### config.mk
export PLATFORM = ihp-sg13g2
export DESIGN_NAME = cond_exec_ctrl
export DESIGN_NICKNAME = d
export VERILOG_FILES = /design/src/rtl/cond_exec_ctrl.sv
export SDC_FILE = /design/constraint.sdc
export NUM_CORES = 1
export LEC_CHECK = 0
export BUFFER_PORTS_ARGS = -buffer_cell sg13g2_buf_2
export CORE_AREA = 35 35 98 101
export CTS_CLUSTER_SIZE = 7
export DETAILED_ROUTE_END_ITERATION = 7
export DIE_AREA = 0 0 133 136
export PLACE_DENSITY_LB_ADDON = 0.05
export REMOVE_ABC_BUFFERS = 1
export SYNTH_ARGS = -nofsm -noshare
export SYNTH_HDL_FRONTEND = slang
export SYNTH_SLANG_ARGS = --single-unit
### constraint.sdc
create_clock -name clk -period 3 [get_ports clk]
set_clock_uncertainty 0.2 [all_clocks]
set_input_delay 0.75 -clock clk [delete_from_list [all_inputs] [get_ports clk]]
set_output_delay 0.75 -clock clk [all_outputs]
set_load 0.005 [all_outputs]
### src/rtl/cond_exec_ctrl.sv
// cond_exec_ctrl -- EX-stage conditional-execution controller.
// Holds the architectural NZCV register, evaluates the EX instruction's
// condition field against it, decides execute/squash, commits ALU flags
// for S-bit ops and sequences multi-cycle flag producers (e.g. MUL) by
// stalling EX for MC_LATENCY cycles.
// Optional feature: define COND_TRACE_EN to add exec/squash trace counters.
//
// Stall handshake: while stall=1 the upstream pipeline must hold IF/ID/EX,
// so every ex_* input stays stable; the op in EX completes on the cycle
// mc_done=1 (stall=0), and the next instruction is presented the cycle after.
module cond_exec_ctrl #(
  parameter int MC_LATENCY = 4,
  parameter int CNT_W      = 16
) (
  input  logic             clk,
  input  logic             rst,
  input  logic             freeze,
  input  logic             ex_valid,
  input  logic [3:0]       ex_cond,
  input  logic             ex_s_bit,
  input  logic             ex_multicycle,
  input  logic [3:0]       alu_flags,
  output logic [3:0]       status_q,
  output logic             cond_met,
  output logic             ex_exec,
  output logic             stall,
  output logic             mc_done
`ifdef COND_TRACE_EN
  ,
  output logic [CNT_W-1:0] exec_count,
  output logic [CNT_W-1:0] squash_count
`endif
);

  // Counter holds at most MC_LATENCY-2, which always fits in clog2(MC_LATENCY) bits.
  localparam int CW = (MC_LATENCY > 2) ? $clog2(MC_LATENCY) : 1;
  localparam logic [CW-1:0] CNT_LOAD = CW'(MC_LATENCY - 2);

  localparam logic [0:0] IDLE   = 1'b0;
  localparam logic [0:0] MC_RUN = 1'b1;

  logic [0:0]    state_q;
  logic [CW-1:0] cnt_q;
  logic          s_lat_q;

  logic flag_n, flag_z, flag_c, flag_v;
  logic in_idle;

  assign flag_n  = status_q[3];
  assign flag_z  = status_q[2];
  assign flag_c  = status_q[1];
  assign flag_v  = status_q[0];
  assign in_idle = (state_q == IDLE);

  // Condition-field evaluation against the architectural flags.
  always_comb begin
    cond_met = 1'b0;
    case (ex_cond)
      4'b0000: cond_met = flag_z;
      4'b0001: cond_met = ~flag_z;
      4'b0010: cond_met = flag_c;
      4'b0011: cond_met = ~flag_c;
      4'b0100: cond_met = flag_n;
      4'b0101: cond_met = ~flag_n;
      4'b0110: cond_met = flag_v;
      4'b0111: cond_met = ~flag_v;
      4'b1000: cond_met = flag_c & ~flag_z;
      4'b1001: cond_met = ~flag_c | flag_z;
      4'b1010: cond_met = (flag_n == flag_v);
      4'b1011: cond_met = (flag_n != flag_v);
      4'b1100: cond_met = ~flag_z & (flag_n == flag_v);
      4'b1101: cond_met = flag_z | (flag_n != flag_v);
      4'b1110: cond_met = 1'b1;
      default: cond_met = 1'b0;
    endcase
  end

  // Execute/stall/done decode; stall depends only on state, not on freeze, in MC_RUN.
  always_comb begin
    ex_exec = ex_valid & cond_met & in_idle & ~freeze;
    stall   = 1'b0;
    mc_done = 1'b0;
    if (in_idle) begin
      stall = ex_exec & ex_multicycle;
    end else begin
      stall   = (cnt_q != '0);
      mc_done = (cnt_q == '0) & ~freeze;
    end
  end

  // FSM, multi-cycle counter, latched S bit and NZCV register.
  always_ff @(posedge clk or posedge rst) begin
    if (rst) begin
      state_q  <= IDLE;
      cnt_q    <= '0;
      s_lat_q  <= 1'b0;
      status_q <= 4'b0000;
    end else if (!freeze) begin
      case (state_q)
        IDLE: begin
          if (ex_exec) begin
            if (ex_multicycle) begin
              state_q <= MC_RUN;
              cnt_q   <= CNT_LOAD;
              s_lat_q <= ex_s_bit;
            end else if (ex_s_bit) begin
              status_q <= alu_flags;
            end
          end
        end
        default: begin
          if (cnt_q == '0) begin
            state_q <= IDLE;
            if (s_lat_q) status_q <= alu_flags;
          end else begin
            cnt_q <= cnt_q - 1'b1;
          end
        end
      endcase
    end
  end

`ifdef COND_TRACE_EN
  // Trace counters: one count per executed instruction, one per squashed IDLE cycle.
  always_ff @(posedge clk or posedge rst) begin
    if (rst) begin
      exec_count   <= '0;
      squash_count <= '0;
    end else begin
      if (ex_exec) exec_count <= exec_count + 1'b1;
      if (in_idle && !freeze && ex_valid && !cond_met) squash_count <= squash_count + 1'b1;
    end
  end
`endif

endmodule

==> summary.txt, run 1 <==
Detailed routing
  – Final WL: 3.01 mm
  – DRT iter0 DRCs: 17
  – Final ANT Viol Nets: 0
  – DRC: 0
  – Drt pass-1 iters: 2
  – Metal4 Wirelength: 0 um
  – Per-cell routed wire length: 27.3 um
  – Vias after detailed routing: 640
  – Vias per cell: 5.82
  – DRT Metal2 WL: 1.51 mm
  – Metal3 wire len: 1.50 mm

Job
  – MaxCap Viol Count: 0

Place
  – Post-DP HPWL: 2.51 mm
  – GP Congestion: 0.495
  – Buffers on Ports: 21
  – Cell Count Post-Placement: 107

Worst setup path
  – Critical Path Source: ex_cond[1]
  – Family with the most delay on the worst path: simple AND/OR/NAND/NOR gates
  – RR Endpoint: state_q
  – CP Cell Sequence: buf_2 -> mux2_1 -> xnor2_1 -> a22oi_1 -> nand4_1 -> nor4_2 -> or2_1 -> buf_2
  – Critical Path Most Common Cell: buf_2
  – Reg2Reg Setup Slack: 1.31 ns
  – Critical path destination: stall
  – Worst path depth: 8
  – Critical Path Max Stage Delay: 0.20 ns
  – Worst-path maximum fanout: 4
  – R2R cell count: 8
  – Critical setup path kind: input port to output port
  – Crit-path slowest cell: nor4_2
  – CP required: 2.05 ns
  – Critical path launch point type: input port
  – Worst r2r src: status_q[0]
  – CP Buf/Inv Count: 2
  – Kind of end point of the critical path: output port
  – Arrival @ worst endpoint: 1.77 ns

Die
  – # Taps: 0
  – Die Wd: 133 um
  – Total core area: 3800 sq um
  – Initial Util: 0.311
  – Die area: 18,100 sq um
  – I/O Pins: 22
  – DIE HEIGHT: 136 um
  – Rows: 16

Timing
  – Setup violations, final: 0
  – Final hold vios: 0
  – Fmax: 0.368 GHz
  – RSZ-0062 raised after global routing: false
  – Slew headroom: 0.891
  – Tmin final: 2.72 ns
  – Setup TNS: 0 ns
  – Fin crit share: 0.907
  – Least-Margin Pin Slew: 0.273 ns
  – Final Max Tran Viols: 0
  – Max-fanout violation count: 0

Synth
  – Top FF cell, synth: dfrbpq_1
  – Top post-synthesis cells by area: dfrbpq_1, mux2_1, nand3_1
  – Post-synth top area cell: dfrbpq_1
  – Mapped Cells: 85
  – Yosys Warn Count: 1
  – Share of the synthesized area in the top cell type: 0.332
  – Mean Syn Cell Area: 13.9 sq um
  – Post-synth top cells: nand3_1, nor2_1, dfrbpq_1, mux2_1
  – Sequential area share after synthesis: 0.332
  – #FFs+latches synth: 8
  – Synth Cell Area: 1180 sq um
  – Post-synth cell types: 21

Power and ir drop
  – Power per cell area: 328 nW/um^2
  – Leak: 154 nW
  – Post-route total power: 0.000461 W
  – Worst vdd ir: 1360 uV

Clocking
  – CTS resizes: 0
  – Post-CTS Hold Buffers: 0
  – CTS Buffer Depth: 2
  – Clock-pin slew on the worst setup and hold paths: 0.06 ns
  – Clk Latency, worst-skew pair: 0.16 ns
  – CTS sink cnt: 8
  – Post-CTS setup buffer count: 0
  – H-tree levels: 1
  – Num CTS Buffers: 3
  – CTS tree: built
  – Root Driver: buf_2

Outcome
  – Status: completed

Hold path
  – Cell count of the worst hold path: 1
  – HP Class: flip-flop to flip-flop

Global route
  – Largest net degree at the start of global routing: 9
  – Vias in the first global route: 707
  – Initial antenna violation count: 0
  – Overall Global Routing Usage: 0.0234
  – Total grt overflow: 0
  – First-pass GRT wire length: 4.57 mm

Finish
  – Area Overhead vs Synth: 18.9%
  – Fin nets: 126
  – Share of cells above drive strength 1: 0.227
  – N_diodes: 0
  – Non-filler cells, final: 110
==> cell usage in the layout (no fill, tap or decap) <==
cell type / count
a21o_1: 2
a21oi_1: 4
a22oi_1: 1
and2_1: 4
buf_1: 2
buf_2: 24
dfrbpq_1: 8
inv_1: 5
mux2_1: 8
nand2_1: 5
nand2b_1: 4
nand3_1: 10
nand3b_1: 5
nand4_1: 2
nor2_1: 10
nor2b_1: 4
nor3_1: 2
nor4_2: 1
o21ai_1: 4
or2_1: 1
or3_1: 1
xnor2_1: 3
==> flip-flops by register name, indices dropped and copies added (netlist names) <==
| register | flops |
|---|---|
| s_lat_q | 1 |
| state_q | 1 |
| status_q | 4 |
| cnt_q | 2 |
==> worst min path at each step <==
stage               startpoint       end
global route           s_lat_q   s_lat_q
floorplan             cnt_q[1]  cnt_q[0]
detailed placement     s_lat_q   s_lat_q
global placement      cnt_q[1]  cnt_q[0]
finish                 s_lat_q   s_lat_q
CTS                    s_lat_q   s_lat_q
==> power breakdown <==
group          internal [W]  switching (W)
sequential         0.000196      0.0000315
clock             0.0000199      0.0000267
combinational     0.0000950      0.0000909
total              0.000311       0.000149
==> final cells by class <==
type                            instances  area [sq um]
Clock buffer                            3          27.2
Multi-Input combinational cell         71           753
Timing Repair Buffer                   23           205
Fill cell                             258          2400
Sequential cell                         8           392
Inverter                                5          27.2
==> per-stage QoR <==
| step | util | hold slack, ns | worst slack (ns) | cell area (sq um) |
|---|---|---|---|---|
| after global routing | 0.369 | 0.152 | 0.211 | 1400 |
| final | 0.369 | 0.130 | 0.280 | 1400 |
| after CTS | 0.369 | 0.136 | 0.277 | 1400 |
| after detailed placement | 0.362 | 0.116 | 0.282 | 1380 |
| after global placement | 0.362 | 0.108 | 0.306 | 1380 |
| after floorplan | - | 0.0971 | 0.242 | 1170 |
==> cells by family after synthesis <==
logic type | synth area share
simple gates | 0.386
compound gates | 0.0921
buf+inv | 0.0307
xor+xnor | 0.0369
flops | 0.332
mux | 0.123
==> layer usage <==
metal | vias to the layer above | GRT usage | part of all wire
Metal5 | - | 0 | 0
Metal4 | 0 | 0 | 0
Metal3 | 0 | 0.0444 | 0.50
Metal2 | 287 | 0.0497 | 0.50
Metal1 | 353 | - | -
No activity file was read; power rests on OpenSTA's default activity.
==> run 2: changes to the inputs <==
--- a/config.mk
+++ b/config.mk
@@ -6,10 +6,10 @@
 export NUM_CORES = 1
 export LEC_CHECK = 0
 export BUFFER_PORTS_ARGS = -buffer_cell sg13g2_buf_2
-export CORE_AREA = 35 35 98 101
+export CORE_MARGIN = 35
+export CORE_UTILIZATION = 25
 export CTS_CLUSTER_SIZE = 7
 export DETAILED_ROUTE_END_ITERATION = 7
-export DIE_AREA = 0 0 133 136
 export PLACE_DENSITY_LB_ADDON = 0.05
 export REMOVE_ABC_BUFFERS = 1
 export SYNTH_ARGS = -nofsm -noshare
==> summary.txt, run 2 (synthesis results as in run 1) <==
Hold path
  – HP Class: flip-flop to flip-flop

Worst setup path
  – CP Buf/Inv Count: 2
  – Critical Path Max Stage Delay: 0.18 ns
  – Arrival @ worst endpoint: 1.74 ns
  – Critical path launch point type: input port
  – CP Cell Sequence: buf_2 -> mux2_1 -> xnor2_1 -> a22oi_1 -> nand4_1 -> nor4_2 -> or2_1 -> buf_2
  – Critical Path Most Common Cell: buf_2
  – CP required: 2.05 ns
  – Crit-path slowest cell: nor4_2
  – Critical setup path kind: input port to output port
  – Kind of end point of the critical path: output port
  – Worst-path maximum fanout: 4
  – Family with the most delay on the worst path: simple AND/OR/NAND/NOR gates

Detailed routing
  – DRC: 0
  – Drt pass-1 iters: 4
  – Vias per cell: 5.65
  – Vias after detailed routing: 622
  – Final WL: 3.02 mm
  – Per-cell routed wire length: 27.5 um
  – DRT iter0 DRCs: 9
  – Final ANT Viol Nets: 0

Timing
  – Final Max Tran Viols: 0
  – Setup TNS: 0 ns
  – Tmin final: 2.69 ns
  – Slew headroom: 0.898
  – Fin crit share: 0.898
  – RSZ-0062 raised after global routing: false
  – Least-Margin Pin Slew: 0.256 ns
  – Final hold vios: 0
  – Setup violations, final: 0
  – Fmax: 0.371 GHz
  – Max-fanout violation count: 0

Finish
  – Area Overhead vs Synth: 18.9%
  – Largest register by flop count: status_q
  – Largest regs: status_q: 4 flops, cnt_q: 2 flops
  – N_diodes: 0
  – Share of cells above drive strength 1: 0.227
  – Fin nets: 126
  – Commonest non-fill, non-tap cell in the layout: buf_2
  – Max reg flops: 4
  – Most frequent cells in the layout: buf_2, nor2_1, nand3_1
  – Util after Layout: 0.318
  – Fillers: 307

Die
  – # Taps: 0
  – Rows: 17
  – Die area: 19,200 sq um
  – Initial Util: 0.268
  – DIE HEIGHT: 139 um
  – I/O Pins: 22
  – Die Wd: 139 um
  – Total core area: 4410 sq um

Power and ir drop
  – Power per cell area: 325 nW/um^2
  – Leak: 191 nW
  – Worst vdd ir: 2010 uV

Clocking
  – Root Driver: buf_2
  – Clk Latency, worst-skew pair: 0.15 ns
  – Post-CTS setup buffer count: 0
  – Num CTS Buffers: 3
  – Clock-pin slew on the worst setup and hold paths: 0.05 ns
  – CTS Buffer Depth: 2
  – CTS sink cnt: 8
  – CTS resizes: 0
  – CTS tree: built
  – H-tree levels: 1
  – Post-CTS Hold Buffers: 0

Global route
  – Initial antenna violation count: 0
  – First-pass GRT wire length: 4.51 mm
  – Largest net degree at the start of global routing: 9
  – Total grt overflow: 0
  – Overall Global Routing Usage: 0.0217
  – Vias in the first global route: 686

Outcome
  – Status: completed

Place
  – Post-DP HPWL: 2.49 mm
  – GP Congestion: 0.487
  – Buffers on Ports: 21

Job
  – MaxCap Viol Count: 0
-- run 2: cell counts in the layout (fill, tap and decap cells not counted) --
No cell type changed its count.
-- run 2: cell type report --
cell class	instances	area (sq um)	area share
Multi-Input combinational cell	71	753	0.536
Inverter	5	27.2	0.0194
Timing Repair Buffer	23	205	0.146
Clock buffer	3	27.2	0.0194
Sequential cell	8	392	0.279
-- run 2: worst paths after layout --
check	slack, ns	start	cells after the start	end
max in group asynchronous	1.77	rst	2	status_q[1]
max reg2reg	1.29	status_q[3]	8	state_q
max	0.31	ex_cond[1]	8	stall
min	0.13	cnt_q[1]	2	cnt_q[0]
min reg2reg	0.13	cnt_q[1]	2	cnt_q[0]
min in group asynchronous	0.81	rst	2	s_lat_q
-- run 2: routing by layer --
| layer | vias up | track usage | wire (um) |
|---|---|---|---|
| Metal2 | 269 | 0.0458 | 1520 |
| Metal3 | 0 | 0.0413 | 1510 |
| Metal5 | - | 0 | 0 |
| Metal4 | 0 | 0 | 0 |
| Metal1 | 353 | - | - |
-- run 2: worst min-delay path: stages (launching register included) --
cell      delay (ns)
dfrbpq_1        0.20
nand3b_1        0.05
o21ai_1         0.04
-- run 2: power by group --
group / switching, W / internal [W]
Sequential: 0.0000319 / 0.000197
Clock: 0.0000240 / 0.0000198
Combinational: 0.0000886 / 0.0000949
-- run 2: stage by stage --
step / area [sq um] / power [W] / instances / hold slack (ns) / setup slack [ns]
floorplan: 1170 / 0.000349 / 84 / 0.0971 / 0.242
global placement: 1380 / 0.000424 / 107 / 0.109 / 0.306
detailed placement: 1380 / 0.000420 / 107 / 0.115 / 0.309
CTS: 1400 / 0.000464 / 110 / 0.130 / 0.304
global route: 1400 / 0.000492 / 110 / 0.140 / 0.180
finish: 1400 / 0.000456 / 110 / 0.128 / 0.306
==> run 3: changes to the inputs <==
--- a/config.mk
+++ b/config.mk
@@ -10,6 +10,7 @@
 export CORE_UTILIZATION = 25
 export CTS_CLUSTER_SIZE = 7
 export DETAILED_ROUTE_END_ITERATION = 7
+export MAX_ROUTING_LAYER = Metal4
 export PLACE_DENSITY_LB_ADDON = 0.05
 export REMOVE_ABC_BUFFERS = 1
 export SYNTH_ARGS = -nofsm -noshare
==> summary.txt, run 3 (synthesis results as in run 1) <==
Global route
  – Vias in the first global route: 690
  – Overall Global Routing Usage: 0.0303
  – Largest net degree at the start of global routing: 9
  – First-pass GRT wire length: 4.54 mm
  – Total grt overflow: 0
  – Initial antenna violation count: 0

Detailed routing
  – Drt pass-1 iters: 4
  – Per-cell routed wire length: 27.5 um
  – Metal3 wire len: 1.51 mm
  – Vias per cell: 5.66
  – DRC: 0
  – DRT iter0 DRCs: 11
  – Metal4 Wirelength: 0 um
  – Final WL: 3.02 mm
  – DRT Metal2 WL: 1.51 mm
  – Final ANT Viol Nets: 0
  – Vias after detailed routing: 623

Finish
  – Area Overhead vs Synth: 18.9%
  – Fin nets: 126
  – Largest register by flop count: status_q
  – Largest regs: status_q: 4 flops, cnt_q: 2 flops
  – Fin area: 1400 sq um
  – Commonest non-fill, non-tap cell in the layout: buf_2
  – Share of cells above drive strength 1: 0.227
  – Max reg flops: 4
  – N_diodes: 0
  – Most frequent cells in the layout: buf_2, nor2_1, nand3_1

Timing
  – Setup violations, final: 0
  – Fmax: 0.373 GHz
  – Final hold vios: 0
  – Setup TNS: 0 ns
  – Max-fanout violation count: 0
  – RSZ-0062 raised after global routing: false
  – Fin crit share: 0.894
  – Final Max Tran Viols: 0
  – Slew headroom: 0.898
  – Tmin final: 2.68 ns
  – Least-Margin Pin Slew: 0.257 ns

Clocking
  – H-tree levels: 1
  – Num CTS Buffers: 3
  – Post-CTS Hold Buffers: 0
  – Post-CTS setup buffer count: 0
  – CTS resizes: 0
  – CTS Buffer Depth: 2
  – Clock-pin slew on the worst setup and hold paths: 0.05 ns
  – Clk Latency, worst-skew pair: 0.15 ns
  – Root Driver: buf_2
  – CTS sink cnt: 8
  – CTS tree: built

Worst setup path
  – Critical path launch point type: input port
  – Critical Path Max Stage Delay: 0.18 ns
  – Worst-path maximum fanout: 4
  – CP Cell Sequence: buf_2 -> mux2_1 -> xnor2_1 -> a22oi_1 -> nand4_1 -> nor4_2 -> or2_1 -> buf_2
  – Critical Path Most Common Cell: buf_2
  – Reg2Reg Setup Slack: 1.29 ns
  – Critical Path Source: ex_cond[1]
  – RR Endpoint: state_q
  – CP required: 2.05 ns
  – CP Buf/Inv Count: 2
  – Worst path depth: 8
  – Critical path destination: stall
  – Critical setup path kind: input port to output port
  – Arrival @ worst endpoint: 1.73 ns
  – Kind of end point of the critical path: output port
  – Crit-path slowest cell: nor4_2
  – R2R cell count: 8
  – Family with the most delay on the worst path: simple AND/OR/NAND/NOR gates
  – Worst r2r src: status_q[3]

Place
  – GP Congestion: 0.599
  – Post-DP HPWL: 2.49 mm
  – Placed instance area: 1380 sq um
  – Buffers on Ports: 21

Power and ir drop
  – Clock power frac: 0.095
  – Worst vdd ir: 2010 uV
  – Power per cell area: 324 nW/um^2
  – P_sw: 0.000144 W
  – Sw Share: 0.316
  – Sequential Power Share: 0.502
  – Design internal power: 0.000311 W
  – Leak: 191 nW
  – Combinational power share: 0.403
  – Post-route total power: 0.000456 W

Die
  – Initial Util: 0.268
  – DIE HEIGHT: 139 um
  – I/O Pins: 22
  – # Taps: 0
  – Die Wd: 139 um
  – Total core area: 4410 sq um
  – Die area: 19,200 sq um
  – Rows: 17

Outcome
  – Status: completed

Hold path
  – HP Class: flip-flop to flip-flop

Job
  – MaxCap Viol Count: 0
run 3: power groups by stage:
| stage | clock network, W | logic [W] | registers, W |
|---|---|---|---|
| 3_5_place_dp | 0 | 0.000188 | 0.000231 |
| 4_1_cts | 0.0000451 | 0.000189 | 0.000230 |
| 6_report | 0.0000434 | 0.000184 | 0.000229 |
| 2_1_floorplan | 0 | 0.000127 | 0.000222 |
| 3_3_place_gp | 0 | 0.000192 | 0.000232 |
| 5_1_grt | 0.0000497 | 0.000209 | 0.000233 |
run 3: through the flow:
step | hold WS [ns] | cells | util | worst slack [ns]
after floorplan | 0.0971 | 84 | - | 0.242
after global placement | 0.109 | 107 | 0.312 | 0.306
after detailed placement | 0.115 | 107 | 0.312 | 0.309
after CTS | 0.130 | 110 | 0.318 | 0.304
after global routing | 0.140 | 110 | 0.318 | 0.180
final | 0.129 | 110 | 0.318 | 0.319
run 3: cell type report:
cell class                      count  area (sq um)
Fill cell                         307          3010
Multi-Input combinational cell     71           753
Sequential cell                     8           392
Timing Repair Buffer               23           205
Clock buffer                        3          27.2
Inverter                            5          27.2
run 3: worst min path at each step:
| stage | depth (start not counted) | endpoint | slack [ns] | startpoint |
|---|---|---|---|---|
| 4_1_cts | 2 | cnt_q[0] | 0.13 | cnt_q[1] |
| 3_3_place_gp | 2 | cnt_q[0] | 0.11 | cnt_q[1] |
| 3_5_place_dp | 1 | s_lat_q | 0.12 | s_lat_q |
| 2_1_floorplan | 2 | cnt_q[0] | 0.1 | cnt_q[1] |
| 5_1_grt | 1 | s_lat_q | 0.14 | s_lat_q |
| 6_report | 2 | cnt_q[0] | 0.13 | cnt_q[1] |
run 3: worst register-to-register path: stages (launching register included):
cell and delay (ns):
dfrbpq_1 0.25, xnor2_1 0.15, mux2_1 0.15, a21o_1 0.11, nand4_1 0.17, buf_1 0.17
buf_1 0.15, o21ai_1 0.12, nor2b_1 0.12
run 3: metal layers:
| metal | share of wire | global-route usage | up-vias |
|---|---|---|---|
| Metal3 | 0.50 | 0.0413 | 0 |
| Metal4 | 0 | 0 | 0 |
| Metal2 | 0.50 | 0.0467 | 271 |
| Metal1 | - | - | 352 |
| Metal5 | 0 | - | - |
